File: src/rtl/fp_result_pack_stage.sv
// rtl/fp_result_pack_stage.sv - RNE rounding, IEEE-754 packing and bypass merge; optional FP_PACK_STICKY_FLAGS_EN
module fp_result_pack_stage #(
    parameter int BYPASS_DELAY = 2
) (
    input  logic        clk,
    input  logic        rst,
    input  logic        en,
    input  logic        valid_in,
    input  logic        bypass,
    input  logic [31:0] bypass_result,
    input  logic        sign_r,
    input  logic [8:0]  exp_r,
    input  logic [26:0] man_r,
    input  logic        zero_r,
    output logic [31:0] result,
    output logic        result_valid,
    output logic        flag_ovf,
    output logic        flag_unf,
    output logic        flag_inx,
    input  logic        flags_clr
);

    logic [BYPASS_DELAY-1:0] dl_valid_q;
    logic [BYPASS_DELAY-1:0] dl_bypass_q;
    logic [31:0]             dl_word_q [BYPASS_DELAY];

    logic        tail_valid;
    logic        tail_bypass;
    logic [31:0] tail_word;

    logic        round_up;
    logic [24:0] m25;
    logic [9:0]  e10;
    logic [22:0] frac;
    logic [31:0] main_word;
    logic        ev_ovf;
    logic        ev_unf;
    logic        ev_inx;

    logic [31:0] result_q;
    logic        result_valid_q;

    assign tail_valid  = dl_valid_q[BYPASS_DELAY-1];
    assign tail_bypass = dl_bypass_q[BYPASS_DELAY-1];
    assign tail_word   = dl_word_q[BYPASS_DELAY-1];

    // Bypass delay line: aligns special-case verdicts with the main-path operands
    always_ff @(posedge clk or posedge rst) begin
        if (rst) begin
            dl_valid_q  <= '0;
            dl_bypass_q <= '0;
            for (int i = 0; i < BYPASS_DELAY; i++) begin
                dl_word_q[i] <= '0;
            end
        end else if (en) begin
            dl_valid_q[0]  <= valid_in;
            dl_bypass_q[0] <= bypass;
            dl_word_q[0]   <= bypass_result;
            for (int i = 1; i < BYPASS_DELAY; i++) begin
                dl_valid_q[i]  <= dl_valid_q[i-1];
                dl_bypass_q[i] <= dl_bypass_q[i-1];
                dl_word_q[i]   <= dl_word_q[i-1];
            end
        end
    end

    // Round to nearest even and pack; exponent widened to 10 bits so 9'h1FF plus carry cannot wrap
    always_comb begin
        round_up  = man_r[2] & (man_r[1] | man_r[0] | man_r[3]);
        m25       = {1'b0, man_r[26:3]} + {24'b0, round_up};
        e10       = {1'b0, exp_r} + {9'b0, m25[24]};
        frac      = m25[24] ? 23'b0 : m25[22:0];
        main_word = {sign_r, e10[7:0], frac};
        ev_ovf    = 1'b0;
        ev_unf    = 1'b0;
        ev_inx    = 1'b0;
        if (zero_r) begin
            main_word = {sign_r, 31'b0};
        end else if (e10 >= 10'd255) begin
            main_word = {sign_r, 8'hFF, 23'b0};
            ev_ovf    = 1'b1;
            ev_inx    = 1'b1;
        end else if (e10 == 10'd0) begin
            main_word = {sign_r, 31'b0};
            ev_unf    = 1'b1;
            ev_inx    = 1'b1;
        end else begin
            ev_inx = man_r[2] | man_r[1] | man_r[0];
        end
    end

    // Output register: loads only when the tail of the line carries an operation
    always_ff @(posedge clk or posedge rst) begin
        if (rst) begin
            result_q       <= '0;
            result_valid_q <= 1'b0;
        end else if (en) begin
            result_valid_q <= tail_valid;
            if (tail_valid) begin
                result_q <= tail_bypass ? tail_word : main_word;
            end
        end
    end

    assign result       = result_q;
    assign result_valid = result_valid_q;

`ifdef FP_PACK_STICKY_FLAGS_EN
    logic flag_ovf_q;
    logic flag_unf_q;
    logic flag_inx_q;
    logic flag_set;

    assign flag_set = tail_valid & ~tail_bypass;

    // Sticky status flags; a clear in the same cycle as a set wins and the set is dropped
    always_ff @(posedge clk or posedge rst) begin
        if (rst) begin
            flag_ovf_q <= 1'b0;
            flag_unf_q <= 1'b0;
            flag_inx_q <= 1'b0;
        end else if (en) begin
            if (flags_clr) begin
                flag_ovf_q <= 1'b0;
                flag_unf_q <= 1'b0;
                flag_inx_q <= 1'b0;
            end else if (flag_set) begin
                flag_ovf_q <= flag_ovf_q | ev_ovf;
                flag_unf_q <= flag_unf_q | ev_unf;
                flag_inx_q <= flag_inx_q | ev_inx;
            end
        end
    end

    assign flag_ovf = flag_ovf_q;
    assign flag_unf = flag_unf_q;
    assign flag_inx = flag_inx_q;

    logic unused_bits;
    assign unused_bits = &{1'b0, m25[23]};
`else
    assign flag_ovf = 1'b0;
    assign flag_unf = 1'b0;
    assign flag_inx = 1'b0;

    logic unused_bits;
    assign unused_bits = &{1'b0, flags_clr, ev_ovf, ev_unf, ev_inx, m25[23]};
`endif

endmodule

File: config.mk
export PLATFORM = asap7
export DESIGN_NAME = fp_result_pack_stage
export DESIGN_NICKNAME = d
export VERILOG_FILES = /design/src/rtl/fp_result_pack_stage.sv
export SDC_FILE = /design/constraint.sdc
export NUM_CORES = 1
export LEC_CHECK = 0
export BUFFER_PORTS_ARGS = -buffer_cell BUFx2_ASAP7_75t_R
export CAP_MARGIN = 20
export CORE_ASPECT_RATIO = 1.2
export CORE_MARGIN = 1
export CORE_UTILIZATION = 30
export CORNER = BC
export CTS_CLUSTER_SIZE = 16
export DETAILED_ROUTE_END_ITERATION = 7
export GPL_ROUTABILITY_DRIVEN = 0
export GPL_TIMING_DRIVEN = 1
export PLACE_DENSITY_LB_ADDON = 0.05
export SYNTH_ARGS = -nofsm -noshare
export SYNTH_HDL_FRONTEND = slang
export SYNTH_SLANG_ARGS = --single-unit
export TNS_END_PERCENT = 20
File: constraint.sdc
# times in ps, capacitances in fF
create_clock -name clk -period 400 [get_ports clk]
set_clock_uncertainty 5 [all_clocks]
set_input_delay 60 -clock clk [delete_from_list [all_inputs] [get_ports clk]]
set_output_delay 60 -clock clk [all_outputs]
set_load 1 [all_outputs]
File: asap7_excerpts/config.mk
# From asap7/config.mk (excerpt)
# A value set with ?= is a default, which the design's own settings replace.
export DONT_USE_CELLS          = *x1p*_ASAP7* *xp*_ASAP7*
export DONT_USE_CELLS          += SDF* ICG*
export MIN_ROUTING_LAYER       ?= M2
export MIN_CLK_ROUTING_LAYER   ?= M4
export MAX_ROUTING_LAYER       ?= M7
File: asap7_excerpts/tech.lef
# From asap7/lef/asap7_tech_1x_201209.lef (excerpt)
LAYER M1
  TYPE ROUTING ;
  DIRECTION VERTICAL ;
  PITCH 0.036 ;
  WIDTH 0.018 ;
END M1
LAYER M2
  TYPE ROUTING ;
  DIRECTION HORIZONTAL ;
  WIDTH 0.018 ;
  PITCH 0.045 0.036 ;
END M2
LAYER M3
  TYPE ROUTING ;
  DIRECTION VERTICAL ;
  PITCH 0.036 ;
  WIDTH 0.018 ;
END M3
LAYER M4
  TYPE ROUTING ;
  DIRECTION HORIZONTAL ;
  PITCH 0.048 ;
  WIDTH 0.024 ;
END M4
LAYER M5
  TYPE ROUTING ;
  DIRECTION VERTICAL ;
  PITCH 0.048 ;
  WIDTH 0.024 ;
END M5
LAYER M6
  TYPE ROUTING ;
  DIRECTION HORIZONTAL ;
  PITCH 0.064 ;
  WIDTH 0.032 ;
END M6
LAYER M7
  TYPE ROUTING ;
  DIRECTION VERTICAL ;
  PITCH 0.064 ;
  WIDTH 0.032 ;
  TYPE ROUTING ;
  DIRECTION VERTICAL ;
END M7
# From asap7/lef/asap7sc7p5t_28_R_1x_220121a.lef (excerpt)
SITE asap7sc7p5t
  CLASS CORE ;
  SIZE 0.054 BY 0.270 ;
END asap7sc7p5t
File: asap7_excerpts/setRC.tcl
# From asap7/setRC.tcl (excerpt)
# Resistance in kohm and capacitance in fF, per um of wire. Final timing uses extracted values instead.
set_layer_rc -layer M2 -resistance 4.62311E-02 -capacitance 1.84542E-01
set_layer_rc -layer M3 -resistance 3.63251E-02 -capacitance 1.53955E-01
set_layer_rc -layer M4 -resistance 2.03083E-02 -capacitance 1.89434E-01
set_layer_rc -layer M5 -resistance 1.93005E-02 -capacitance 1.71593E-01
set_layer_rc -layer M6 -resistance 1.18619E-02 -capacitance 1.76146E-01
set_layer_rc -layer M7 -resistance 1.25311E-02 -capacitance 1.47030E-01
set_wire_rc -signal -resistance 3.23151E-02 -capacitance 1.73323E-01
set_wire_rc -clock -resistance 5.13971E-02 -capacitance 1.44549E-01
File: asap7_excerpts/cells.lib
/* Parts of the Liberty data used for synthesis and timing (excerpt, values as in the source).
   Cells: for some kinds of gate, the type with the most instances after synthesis of run 1. It also
   covers part of the worst setup path after synthesis of run 1. Delay tables are given for some
   arcs of that path. Where several tables fit an arc's edges, the slowest sets its delay; tables
   that set no delay on this path are left out. Units and nominal conditions, the same in each file,
   are given once. Other cells, attributes and tables are omitted. */
/* asap7/lib/NLDM/asap7sc7p5t_INVBUF_RVT_FF_nldm_220122.lib.gz */
library (asap7sc7p5t_INVBUF_RVT_FF_nldm_211120) {
  delay_model : table_lookup;
  capacitive_load_unit (1,ff);
  leakage_power_unit : "1pW";
  time_unit : "1ps";
  voltage_unit : "1V";
  nom_temperature : 0;
  nom_voltage : 0.77;
  operating_conditions (PVT_0P77V_0C) {
    process : 1;
    temperature : 0;
    voltage : 0.77;
  }
  cell (INVx1_ASAP7_75t_R) {
    area : 0.04374;
    leakage_power () {
      value : 32.6162;
    }
    pin (Y) {
      direction : output;
      function : "!A";
    }
    pin (A) {
      direction : input;
      capacitance : 0.683716;
      rise_capacitance : 0.683678;
      fall_capacitance : 0.683716;
    }
  }
}
/* asap7/lib/NLDM/asap7sc7p5t_OA_RVT_FF_nldm_211120.lib.gz */
library (asap7sc7p5t_OA_RVT_FF_nldm_211120) {
  lu_table_template (delay_template_7x7_x1) {
    variable_1 : input_net_transition;
    variable_2 : total_output_net_capacitance;
  }
  cell (OA21x2_ASAP7_75t_R) {
    area : 0.10206;
    leakage_power () {
      value : 118.393;
    }
    pin (Y) {
      direction : output;
      function : "(A1 * B) + (A2 * B)";
    }
    pin (A1) {
      direction : input;
      capacitance : 0.618357;
      rise_capacitance : 0.61012;
      fall_capacitance : 0.618357;
    }
    pin (A2) {
      direction : input;
      capacitance : 0.64849;
      rise_capacitance : 0.64849;
      fall_capacitance : 0.648421;
    }
    pin (B) {
      direction : input;
      capacitance : 0.636321;
      rise_capacitance : 0.636321;
      fall_capacitance : 0.629252;
    }
  }
  cell (OA22x2_ASAP7_75t_R) {
    area : 0.1458;
    pin (Y) {
      direction : output;
      function : "(A1 * B1) + (A1 * B2) + (A2 * B1) + (A2 * B2)";
      timing () {
        related_pin : "B2";
        timing_sense : positive_unate;
        timing_type : combinational;
        when : "(A1 * !A2 * !B1)";
        cell_rise (delay_template_7x7_x1) {
          index_1 ("5, 10, 20, 40, 80, 160, 320");
          index_2 ("1.44, 2.88, 5.76, 11.52, 23.04, 46.08, 92.16");
          values ( \
            "16.3775, 18.9267, 23.3133, 31.2404, 46.5365, 76.8673, 137.42", \
            "17.3118, 19.8696, 24.2356, 32.1797, 47.4744, 77.8077, 138.356", \
            "19.156, 21.7058, 26.0809, 34.0144, 49.3106, 79.6441, 140.192", \
            "21.9606, 24.5737, 28.9916, 36.9698, 52.2879, 82.6236, 143.177", \
            "25.8792, 28.5327, 33.083, 41.1358, 56.5531, 86.9845, 147.516", \
            "30.8029, 33.6581, 38.3219, 46.4708, 61.8629, 92.2793, 152.922", \
            "35.942, 39.2674, 44.3045, 52.8168, 68.2051, 98.7597, 159.336" \
          );
        }
      }
    }
    pin (A1) {
      direction : input;
      capacitance : 0.610814;
      rise_capacitance : 0.603169;
      fall_capacitance : 0.610814;
    }
    pin (A2) {
      direction : input;
      capacitance : 0.649591;
      rise_capacitance : 0.649288;
      fall_capacitance : 0.649591;
    }
    pin (B1) {
      direction : input;
      capacitance : 0.563203;
      rise_capacitance : 0.563203;
      fall_capacitance : 0.562858;
    }
    pin (B2) {
      direction : input;
      capacitance : 0.618206;
      rise_capacitance : 0.618206;
      fall_capacitance : 0.611621;
    }
  }
}
/* asap7/lib/NLDM/asap7sc7p5t_SIMPLE_RVT_FF_nldm_211120.lib.gz */
library (asap7sc7p5t_SIMPLE_RVT_FF_nldm_250407) {
  lu_table_template (delay_template_7x7) {
    variable_1 : input_net_transition;
    variable_2 : total_output_net_capacitance;
  }
  cell (AND2x2_ASAP7_75t_R) {
    area : 0.08748;
    cell_leakage_power : 91.3895;
    leakage_power () {
      value : 91.3895;
    }
    pin (Y) {
      direction : output;
      function : "(A * B)";
    }
    pin (A) {
      direction : input;
      capacitance : 0.565527;
      rise_capacitance : 0.565527;
      fall_capacitance : 0.554236;
    }
    pin (B) {
      direction : input;
      capacitance : 0.577011;
      rise_capacitance : 0.576139;
      fall_capacitance : 0.577011;
    }
  }
  cell (AND4x2_ASAP7_75t_R) {
    area : 0.11664;
    pin (Y) {
      direction : output;
      function : "(A * B * C * D)";
      timing () {
        related_pin : "D";
        timing_sense : positive_unate;
        timing_type : combinational;
        cell_rise (delay_template_7x7) {
          index_1 ("5, 10, 20, 40, 80, 160, 320");
          index_2 ("1.44, 2.88, 5.76, 11.52, 23.04, 46.08, 92.16");
          values ( \
            "26.2911, 29.5639, 34.8911, 43.8691, 59.9227, 90.6575, 151.53", \
            "26.9154, 30.1883, 35.5136, 44.4924, 60.5628, 91.2817, 152.157", \
            "27.9629, 31.232, 36.5554, 45.5351, 61.5901, 92.335, 153.21", \
            "29.6108, 32.9151, 38.2894, 47.305, 63.3881, 94.1326, 155.008", \
            "32.0571, 35.4309, 40.8816, 50.0111, 66.2536, 97.086, 157.957", \
            "35.8941, 39.4073, 45.0193, 54.3003, 70.6581, 101.598, 162.665", \
            "41.4636, 45.2412, 51.2216, 61.0194, 77.6487, 108.914, 169.961" \
          );
        }
      }
    }
    pin (A) {
      direction : input;
      capacitance : 0.656848;
      rise_capacitance : 0.655768;
      fall_capacitance : 0.656848;
    }
    pin (B) {
      direction : input;
      capacitance : 0.613642;
      rise_capacitance : 0.613642;
      fall_capacitance : 0.602716;
    }
    pin (C) {
      direction : input;
      capacitance : 0.611367;
      rise_capacitance : 0.611367;
      fall_capacitance : 0.600087;
    }
    pin (D) {
      direction : input;
      capacitance : 0.629098;
      rise_capacitance : 0.629098;
      fall_capacitance : 0.616871;
    }
  }
  cell (NAND2x1_ASAP7_75t_R) {
    area : 0.08748;
    cell_leakage_power : 73.0228;
    leakage_power () {
      value : 73.0228;
    }
    pin (Y) {
      direction : output;
      function : "(!A) + (!B)";
    }
    pin (A) {
      direction : input;
      capacitance : 1.07898;
      rise_capacitance : 1.07898;
      fall_capacitance : 1.04531;
    }
    pin (B) {
      direction : input;
      capacitance : 1.08055;
      rise_capacitance : 1.07894;
      fall_capacitance : 1.08055;
    }
  }
  cell (XOR2x1_ASAP7_75t_R) {
    area : 0.17496;
    pin (Y) {
      direction : output;
      function : "(A * !B) + (!A * B)";
      timing () {
        related_pin : "B";
        timing_sense : positive_unate;
        timing_type : combinational;
        when : "!A";
        cell_rise (delay_template_7x7) {
          index_1 ("5, 10, 20, 40, 80, 160, 320");
          index_2 ("0.72, 1.44, 2.88, 5.76, 11.52, 23.04, 46.08");
          values ( \
            "13.5361, 15.4472, 19.0917, 26.2504, 40.6037, 69.5612, 127.712", \
            "14.7802, 16.7074, 20.405, 27.6365, 42.0622, 71.0351, 129.199", \
            "16.7028, 18.7044, 22.4823, 29.8136, 44.35, 73.3321, 131.508", \
            "19.6192, 21.6052, 25.3571, 32.6195, 47.2167, 76.296, 134.495", \
            "23.1533, 25.1838, 28.9922, 36.3612, 50.9229, 79.979, 138.151", \
            "27.1938, 29.3605, 33.2226, 40.5655, 55.1547, 84.2642, 142.304", \
            "30.8121, 33.2252, 37.2909, 44.6582, 59.1192, 88.2211, 146.419" \
          );
        }
      }
    }
    pin (A) {
      direction : input;
      capacitance : 1.70045;
      rise_capacitance : 1.70045;
      fall_capacitance : 1.6877;
    }
    pin (B) {
      direction : input;
      capacitance : 1.69692;
      rise_capacitance : 1.69692;
      fall_capacitance : 1.63552;
    }
  }
}
/* asap7/lib/NLDM/asap7sc7p5t_SEQ_RVT_FF_nldm_220123.lib */
library (asap7sc7p5t_SEQ_RVT_FF_nldm_220123) {
  cell (DFFASRHQNx1_ASAP7_75t_R) {
    area : 0.37908;
    leakage_power () {
      value : 190.671;
    }
    pin (QN) {
      direction : output;
      function : "IQN";
    }
    pin (CLK) {
      direction : input;
      capacitance : 0.503152;
      rise_capacitance : 0.503152;
      fall_capacitance : 0.502958;
    }
    pin (D) {
      direction : input;
      capacitance : 0.623429;
      rise_capacitance : 0.623429;
      fall_capacitance : 0.620511;
    }
    pin (RESETN) {
      direction : input;
      capacitance : 0.802909;
      rise_capacitance : 0.802909;
      fall_capacitance : 0.800303;
    }
    pin (SETN) {
      direction : input;
      capacitance : 1.16446;
      rise_capacitance : 1.16211;
      fall_capacitance : 1.16446;
    }
    ff (IQN,IQNN) {
      clear : "!SETN";
      clocked_on : "CLK";
      next_state : "!D";
      preset : "!RESETN";
    }
  }
}
# --- Word-level counts from Yosys, hierarchy flattened ---
# Index checks and enable logic that the tools add are counted.
classes:
  div_mod_pow: 0
  reduce_logical: 2
  shifts: 0
  n_mul: 0
  eq_ne: 0
  mux: 5
  bitwise: 3
  magnitude_cmp: 1
  addsub: 2
op_table:
  columns: ["operator", "n"]
  rows:
  - ["31-bit 2-to-1 mux", 3]
  - ["32-bit 2-to-1 mux", 1]
  - ["24-bit by 1-bit adder with 25-bit output", 1]
  - ["23-bit 2-to-1 mux", 1]
  - ["9-bit by 1-bit adder with 10-bit output", 1]
  - ["10-bit by 8-bit >= comparator with 1-bit output, second input constant", 1]
  - ["10-bit zero test", 1]
  - ["1-bit OR", 2]
  - ["2-bit AND reduction", 1]
  - ["1-bit bitwise AND", 1]
word_totals:
  ff_bits: 101
  mem_count: 0
  mem_bits_rw: 0
  inputBits: 76
  wordCells: 19
  romBits: 0
  latchBits: 0

# --- Depth between registers and ports, before layout ---
# Gate-level depths: netlist of run 1.
logic_depth:
  depth_word: 10
  depth_mapped: 8

# --- Least setup slack after synthesis of run 1 ---
# No wires, ideal clock.
synth_timing:
  path_type: "input to register"
  startpoint: "input man_r[6]"
  endpoint: "register result_q[21] (netlist: result[21])"
  path_slack_ps: 139.9
  path_buffers: 0
  setup_time_ps: 14.7
  arrival_ps: 240.4
  stages: 7
  cell_sequence: "AND5x2 AND5x2 AND4x2 AND4x1 XOR2x1 AND3x1 OA22x2"
synth_via:
  elab_chain_cells: 7
  elab_cells_between_ends: 9
synth_lines:
  columns: ["element", "line_no", "source"]
  rows:
  - ["start, declared", "13", "input logic [26:0] man_r,"]
  - ["24-bit by 1-bit adder with 25-bit output *", "70", "m25 = {1'b0, man_r[26:3]} + {24'b0, round_up};"]
  - ["parallel branches: the longest is 3 deep, another holds 9-bit by 1-bit adder with 10-bit output", null, null]
  - ["31-bit 2-to-1 mux *", "79", "end else if (e10 >= 10'd255) begin"]
  - ["31-bit 2-to-1 mux *", "77", "if (zero_r) begin"]
  - ["32-bit 2-to-1 mux *", "100", "result_q <= tail_bypass ? tail_word : main_word;"]
  - ["end signal, assigned", "100", null]
  - ["end, declared", "40", "logic [31:0] result_q;"]
# Mark *: on every way between the ends.
# A chain may end at the register's enable or synchronous reset.

# --- Worst setup path in the final report of run 1 ---
layout_timing:
  startpoint: "input man_r[4]"
  endpoint: "register result_q[8] (netlist: result[8])"
# The elaborated chain is that of the path after synthesis.

# --- Use of the excerpt's cells after synthesis of run 1 ---
synth_cell_usage:
  columns: ["cell", "n", "area_um2"]
  rows:
  - ["DFFASRHQNx1", 101, 38.287]
  - ["OA21x2", 50, 5.103]
  - ["INVx1", 49, 2.143]
  - ["NAND2x1", 47, 4.112]
  - ["AND2x2", 39, 3.412]
  - ["AND4x2", 3, 0.350]
  - ["XOR2x1", 1, 0.175]
  - ["OA22x2", 1, 0.146]
  - ["types not in the excerpt (28)", 211, 23.474]
  - ["total", 502, 77.201]

# --- Cell delays on the worst setup path before layout of run 1 ---
# No wires, ideal clock.
synth_path_start:
  path_type: "input to register"
  port_arrival_ps: 60.0
synth_arcs:
  columns: ["cell", "arc", "edges", "input_transition_ps", "fanout", "output_load_fF", "cell_delay_ps", "out_arrival_ps"]
  rows:
  - ["AND5x2", "E to Y", "rise to rise", 0.0, 5, 4.46, 33.0, 93.0]
  - ["AND5x2", "D to Y", "rise to rise", 20.9, 6, 4.66, 36.7, 129.7]
  - ["AND4x2", "D to Y", "rise to rise", 21.5, 5, 4.68, 34.7, 164.4]
  - ["AND4x1", "D to Y", "rise to rise", 22.0, 1, 1.70, 27.1, 191.5]
  - ["XOR2x1", "B to Y", "rise to rise", 16.3, 1, 0.65, 15.8, 207.3]
  - ["AND3x1", "C to Y", "rise to rise", 10.5, 1, 0.62, 17.5, 224.8]
  - ["OA22x2", "B2 to Y", "rise to rise", 8.7, 1, 0.62, 15.6, 240.4]
synth_path_end:
  arrival_ps: 240.4
  required_time_ps: 380.3
  path_slack_ps: 139.9

==> flow_summary.toml, run 1 <==
[critical_path]
crit_required_ps = 431
r2r_cells = 4
cp_slowest_stage_delay_ps = 39
critPathMaxFanout = 16
crit_start = "man_r[4]"
cp_slowest_cell = "AND3x4"
arrival_ps = 295
endpoint = "result[8]$_DFFE_PP0P_"
ff2ff_setup_slack_ps = 172
crit_type = "input port to register"
crit_cells = 8
path_delay_family = "simple AND/OR/NAND/NOR gates"
crit_chain = "BUFx2, AND5x2, AND3x2, AND2x4, XOR2x2, AOI21x1, AND3x4, AO21x2"
r2r_end = "result[8]$_DFFE_PP0P_"
end_kind = "register"
r2r-start = "dl_valid_q[1]$_DFFE_PP0P_"
startpoint_type = "input port"
path_buf_inv = 1

[floorplan]
core_area_um2 = 252
die_h_um = 19.6
io_pins = 112
start_util_pct = 30.6
dieArea_um2 = 326
row_count = 64
die_width_um = 16.6

[synth]
yosysTopAreaCell = "DFFASRHQNx1"
synth-seq-cells = 101
synth_fa_ha_area_share_pct = 0
synth_area_um2 = 77.2
netlist_instances = 502
synthXorXnorAreaFrac_pct = 5.84
synth.area.top_cells = "DFFASRHQNx1 50%, OA21x2 6.6%, NAND2x1 5.3%"
avgSynthCellArea_um2 = 0.154
seq_area_frac_synth_pct = 49.6
yosys.area_share.simple_pct = 17.5
ys_types = 36
synth_compound_gate_area_share_pct = 21.1
ys_warn_count = 1
synth_comb_area_leader = "compound AO/OA/AOI/OAI gates"
synth_top_area_share_pct = 49.6

[timing]
rsz0062_at_grt = "no"
tns_ps = 0
finalSetupViolCount = 0
hold_viol = 0
slew_viol_final = 0
max_freq_mhz = 3800
fin_crit_sh_pct = 65.8
tightestPinTransition_ps = 144
slew_headroom_pct = 54.9
period_minus_slack_ps = 263

[routing]
wl_um = 1720
drc = 0
wl_per_cell_um = 2.06
vias = 5281
drtAntennaViolNets = 0
avgViaCountPerCell = 6.34
firstDrtPassIters = 3
drt_iter0_drc = 117

[global_route]
grt_pass1_vias = 4942
grt-ovfl-total = 0
grt_max_degree = 47
grt_pass1_wl_um = 2690
grt_util_all_layers_pct = 6.51

[clocking]
ctsRootBufferMaster = "BUFx4"
numCtsBuffers = 9
post_cts_resized = 0
cts_setup_buffers = 0
clockBufferDepth = 2
cts.clk_slew.worst_paths_ps = 22
htreeDepth = 3
cts_tree = "built"
cts_sinks = 101
cts_hold_buf = 0
clk_latency_ps = 50

[final_layout]
seqCellArea_um2 = 38.3
area_delta_synth_final_pct = 21.0
final_cell_mix = "110 x BUFx2, 101 x DFFASRHQNx1, 101 x TIEHIx1"
final_core_util_pct = 37.1
fillers = 1325
final_common_cell = "BUFx2"
final_cells = 833
antennaDiodeCount = 0
drive_gt1_share_pct = 38.7
nets = 776
multi_input_area_um2 = 34.3

[flow_run]
drv_cap = 0

[placement]
dp_cells = 817
hpwl_um = 1270
port_buffers = 107

[power_and_ir_drop]
ir_drop_v = 0.00229
power_density_nw_per_um2 = 9780
power.leakage_nw = 44.9

[outcome]
status = "completed"

[min_path]
hold_class = "input port to register"
==> registers in the layout (all words and copies together), names as in the netlist <==
name          cells
dl_bypass_q       2
dl_valid_q        2
dl_word_q        32
result           32
result_valid      1
tail_word        32
==> logic make-up (layout without fill, tap and decap cells) <==
kind of cell | after synthesis | after routing
compound gates | 151 | 151
xor+xnor | 28 | 28
buf+inv | 78 | 179
flops | 101 | 101
other cells | 2 | 104
simple gates | 142 | 142
==> how the worst min path moves through the flow <==
stage                                   start                        end  slack (ps)  depth (start not counted)
floorplan           tail_word[29]$_DFFE_PP0P_  tail_word[29]$_DFFE_PP0P_          31                          1
CTS                          bypass_result[2]  dl_word_q[34]$_DFFE_PP0P_          14                          2
global placement    tail_word[28]$_DFFE_PP0P_  tail_word[28]$_DFFE_PP0P_          33                          1
detailed placement  tail_word[12]$_DFFE_PP0P_  tail_word[12]$_DFFE_PP0P_          33                          1
global route                         valid_in  dl_valid_q[0]$_DFFE_PP0P_          12                          2
finish                       bypass_result[4]  dl_word_q[36]$_DFFE_PP0P_          16                          2
==> metal layers <==
| metal | share of wire (%) | global-route usage, % | wire length, um |
|---|---|---|---|
| M7 | 0 | 0 | 0 |
| M6 | 0 | 0 | 0 |
| M5 | 4.3 | 2.35 | 73 |
| M4 | 7.0 | 2.09 | 121 |
| M3 | 43 | 11.0 | 734 |
| M2 | 46 | 16.8 | 787 |
==> synth_stat cells, drive strengths merged <==
library cell  instances
AND2                 40
AND3                 17
AND4                 10
AND5                  5
AO21                 31
AO221                 1
AO32                  6
AOI21                34
AOI22                 4
BUF                  29
DFFASRHQN           101
INV                  49
NAND2                47
NAND3                 2
OA21                 50
OA211                 5
OA22                  1
OAI21                19
OR2                   1
OR3                  17
OR4                   1
OR5                   2
TIEHI                 1
TIELO                 1
XNOR2                10
XOR2                 18
==> through the flow <==
| step | worst slack, ps | power (mW) | instance area, um2 | hold slack [ps] |
|---|---|---|---|---|
| finish | 137 | 0.914 | 93.4 | 15.7 |
| detailed placement | 89.9 | 0.697 | 91.6 | 33.5 |
| floorplan | 140 | 0.623 | 81.7 | 31.4 |
| CTS | 144 | 0.923 | 93.4 | 14.0 |
| global placement | 92.2 | 0.695 | 91.6 | 33.2 |
| global route | 135 | 0.949 | 93.4 | 12.0 |
==> where the power goes <==
| group | internal (mW) | switching, mW | total, mW |
|---|---|---|---|
| Clock | 0.108 | 0.123 | 0.231 |
| Combinational | 0.125 | 0.120 | 0.245 |
| Sequential | 0.398 | 0.0390 | 0.437 |
==> final cells by class <==
type                       instances  area share (%)
timing repair buffer             114            9.13
inverter                          49            2.34
multi-input combinational        321            36.7
clock buffer                      16            1.97
tie                              104            4.87
tap                              128            3.99
sequential                       101            41.0
Power figures use the tool's default switching activity.
==> run 2: changes to the inputs <==
==> constraint.sdc (replaced) <==
# times in ps, capacitances in fF
create_clock -name clk -period 225 [get_ports clk]
set_clock_uncertainty 5 [all_clocks]
set_input_delay 33.75 -clock clk [delete_from_list [all_inputs] [get_ports clk]]
set_output_delay 33.75 -clock clk [all_outputs]
set_load 1 [all_outputs]
==> run 2 against run 1 <==
Compared with the run above:
- clock-buffer cell count shrank 5
- flip-flop and latch count is the same
- non-clock buffer count grew 113
- cell count grew 14%
- sequential power grew 78%
- combinational power grew 97%
- sequential share of layout area shrank 3.8 points
- die area is the same
- wire length grew 3.1%
- critical endpoint is now result[20]$_DFFE_PP0P_
==> flow_summary.toml, run 2 (synthesis gave the netlist of run 1 again) <==
[power_and_ir_drop]
netSwitchingFraction_pct = 32.4
power_frac_comb_pct = 28.9
seqPwrFrac_pct = 46.6
internal_power_mw = 1.13
p_sw_uw = 542
clockPowerShare_pct = 24.6
power.leakage_nw = 51.6
power_density_nw_per_um2 = 16300
ir_drop_v = 0.00423

[floorplan]
core_area_um2 = 252
die_width_um = 16.6
die_h_um = 19.6
dieArea_um2 = 326
row_count = 64
start_util_pct = 30.6
io_pins = 112

[timing]
rsz0062_at_grt = "no"
hold_viol = 0
fin_crit_sh_pct = 89.6
period_minus_slack_ps = 201
slew_headroom_pct = 75.9
finalSetupViolCount = 0
tightestPinTransition_ps = 77.0
max_freq_mhz = 4960
slew_viol_final = 0

[critical_path]
crit_type = "register to register"
crit_required_ps = 257
crit_chain = "INVx1, NAND2x1, BUFx6f, OR3x1, OAI21x1, AO21x1"
cp_slowest_cell = "DFFASRHQNx1"
critPathMaxFanout = 29
r2r_cells = 6
r2r-start = "dl_valid_q[1]$_DFFE_PP0P_"
arrival_ps = 234
ff2ff_setup_slack_ps = 24
startpoint_type = "register"
end_kind = "register"
path_delay_family = "buffers and inverters"
cp_slowest_stage_delay_ps = 47
r2r_end = "result[20]$_DFFE_PP0P_"
path_buf_inv = 2

[final_layout]
final_cell_mix = "173 x BUFx2, 101 x DFFASRHQNx1, 101 x TIEHIx1"
fillers = 1383
area_delta_synth_final_pct = 33.3
antennaDiodeCount = 0
nets = 889
drive_gt1_share_pct = 47.2
final_common_cell = "BUFx2"
final_core_util_pct = 40.8
postLayoutCellArea_um2 = 103

[global_route]
grt_max_degree = 43
grt_pass1_wl_um = 2810
grt_pass1_vias = 5485
grt_util_all_layers_pct = 6.71
grt-ovfl-total = 0

[min_path]
min_from = "sign_r"
min_path_cells = 4
hold_class = "input port to register"
min_to = "result[31]$_DFFE_PP0P_"

[placement]
hpwl_um = 1370
port_buffers = 107
postPlaceCellArea_um2 = 96.1

[flow_run]
drv_cap = 0

[clocking]
cts_setup_buffers = 0
clk_latency_ps = 50
ctsRootBufferMaster = "BUFx4"
cts_sinks = 101
htreeDepth = 3
cts_tree = "built"
cts.clk_slew.worst_paths_ps = 25
numCtsBuffers = 9
clockBufferDepth = 2

[routing]
wl_um = 1770
avgViaCountPerCell = 6.02
wl_per_cell_um = 1.87
drc = 0
vias = 5691
drtAntennaViolNets = 0
drt_iter0_drc = 103
firstDrtPassIters = 3

[outcome]
status = "completed"
## run 2: cell types whose count changed in the layout (fill, tap and decap cells not counted), moves of 2 or more
| cell | change |
|---|---|
| BUFx2 | +63 |
| BUFx3 | +43 |
| BUFx6f | +4 |
| BUFx8 | -3 |
| INVx5 | +2 |
## run 2: how the worst max path moves through the flow
stage / end / cells past startpoint / startpoint
2_1_floorplan: result[21]$_DFFE_PP0P_ / 7 / man_r[3]
3_3_place_gp: result[21]$_DFFE_PP0P_ / 8 / man_r[2]
3_5_place_dp: result[21]$_DFFE_PP0P_ / 8 / man_r[2]
4_1_cts: result[13]$_DFFE_PP0P_ / 6 / dl_valid_q[1]$_DFFE_PP0P_
5_1_grt: result[13]$_DFFE_PP0P_ / 6 / dl_valid_q[1]$_DFFE_PP0P_
6_report: result[20]$_DFFE_PP0P_ / 6 / dl_valid_q[1]$_DFFE_PP0P_
## run 2: layout make-up
| type | count | area [um2] | area share (%) |
|---|---|---|---|
| well taps | 128 | 3.73 | 3.63 |
| multi-input cells | 321 | 34.4 | 33.5 |
| flip-flops and latches | 101 | 38.3 | 37.2 |
| tie cells | 104 | 4.55 | 4.42 |
| clock inverters | 5 | 0.685 | 0.666 |
| repair buffers | 227 | 17.7 | 17.2 |
| inverters | 49 | 2.19 | 2.13 |
| clock buffers | 11 | 1.33 | 1.29 |
## run 2: routing by layer
metal	vias up	share of wire [%]	wire length, um	GRT usage (%)
M7	-	0	0	0
M6	0	0	0	0
M5	0	3.6	64	1.92
M4	59	6.4	113	2.02
M3	226	44	783	12.2
M2	3207	46	809	16.9
M1	2199	-	-	-
## run 2: metrics by stage
stage          setup WS, ps  setup TNS (ps)  hold WS (ps)  power (mW)  cells
2_1_floorplan         -4.20           -15.2          31.4        1.11    604
3_3_place_gp          -15.8            -336          33.4        1.26    864
3_5_place_dp          -17.4            -361          33.5        1.26    864
4_1_cts                23.0               0        0.0487        1.69    943
5_1_grt                15.2               0        0.0921        1.74    946
6_report               23.5               0          2.28        1.67    946
## run 2: power by group through the flow
stage                     combinational (mW)  sequential [mW]  clock (mW)
after floorplan                        0.316            0.791           0
after global routing                   0.512            0.786       0.438
after global placement                 0.459            0.797           0
after CTS                              0.487            0.780       0.421
after detailed placement               0.462            0.799           0
final                                  0.482            0.779       0.411
## run 2: worst reg2reg max path, stage delays in order (launching register included)
cell and delay, ps:
DFFASRHQNx1 47, INVx1 31, NAND2x1 25, BUFx6f 27, OR3x1 34, OAI21x1 7, AO21x1 13
## run 2: timing repair
action                    4_1_cts  5_1_grt
hold endpoints to repair       46        3
hold buffers                   63        3
resized for setup               0        0
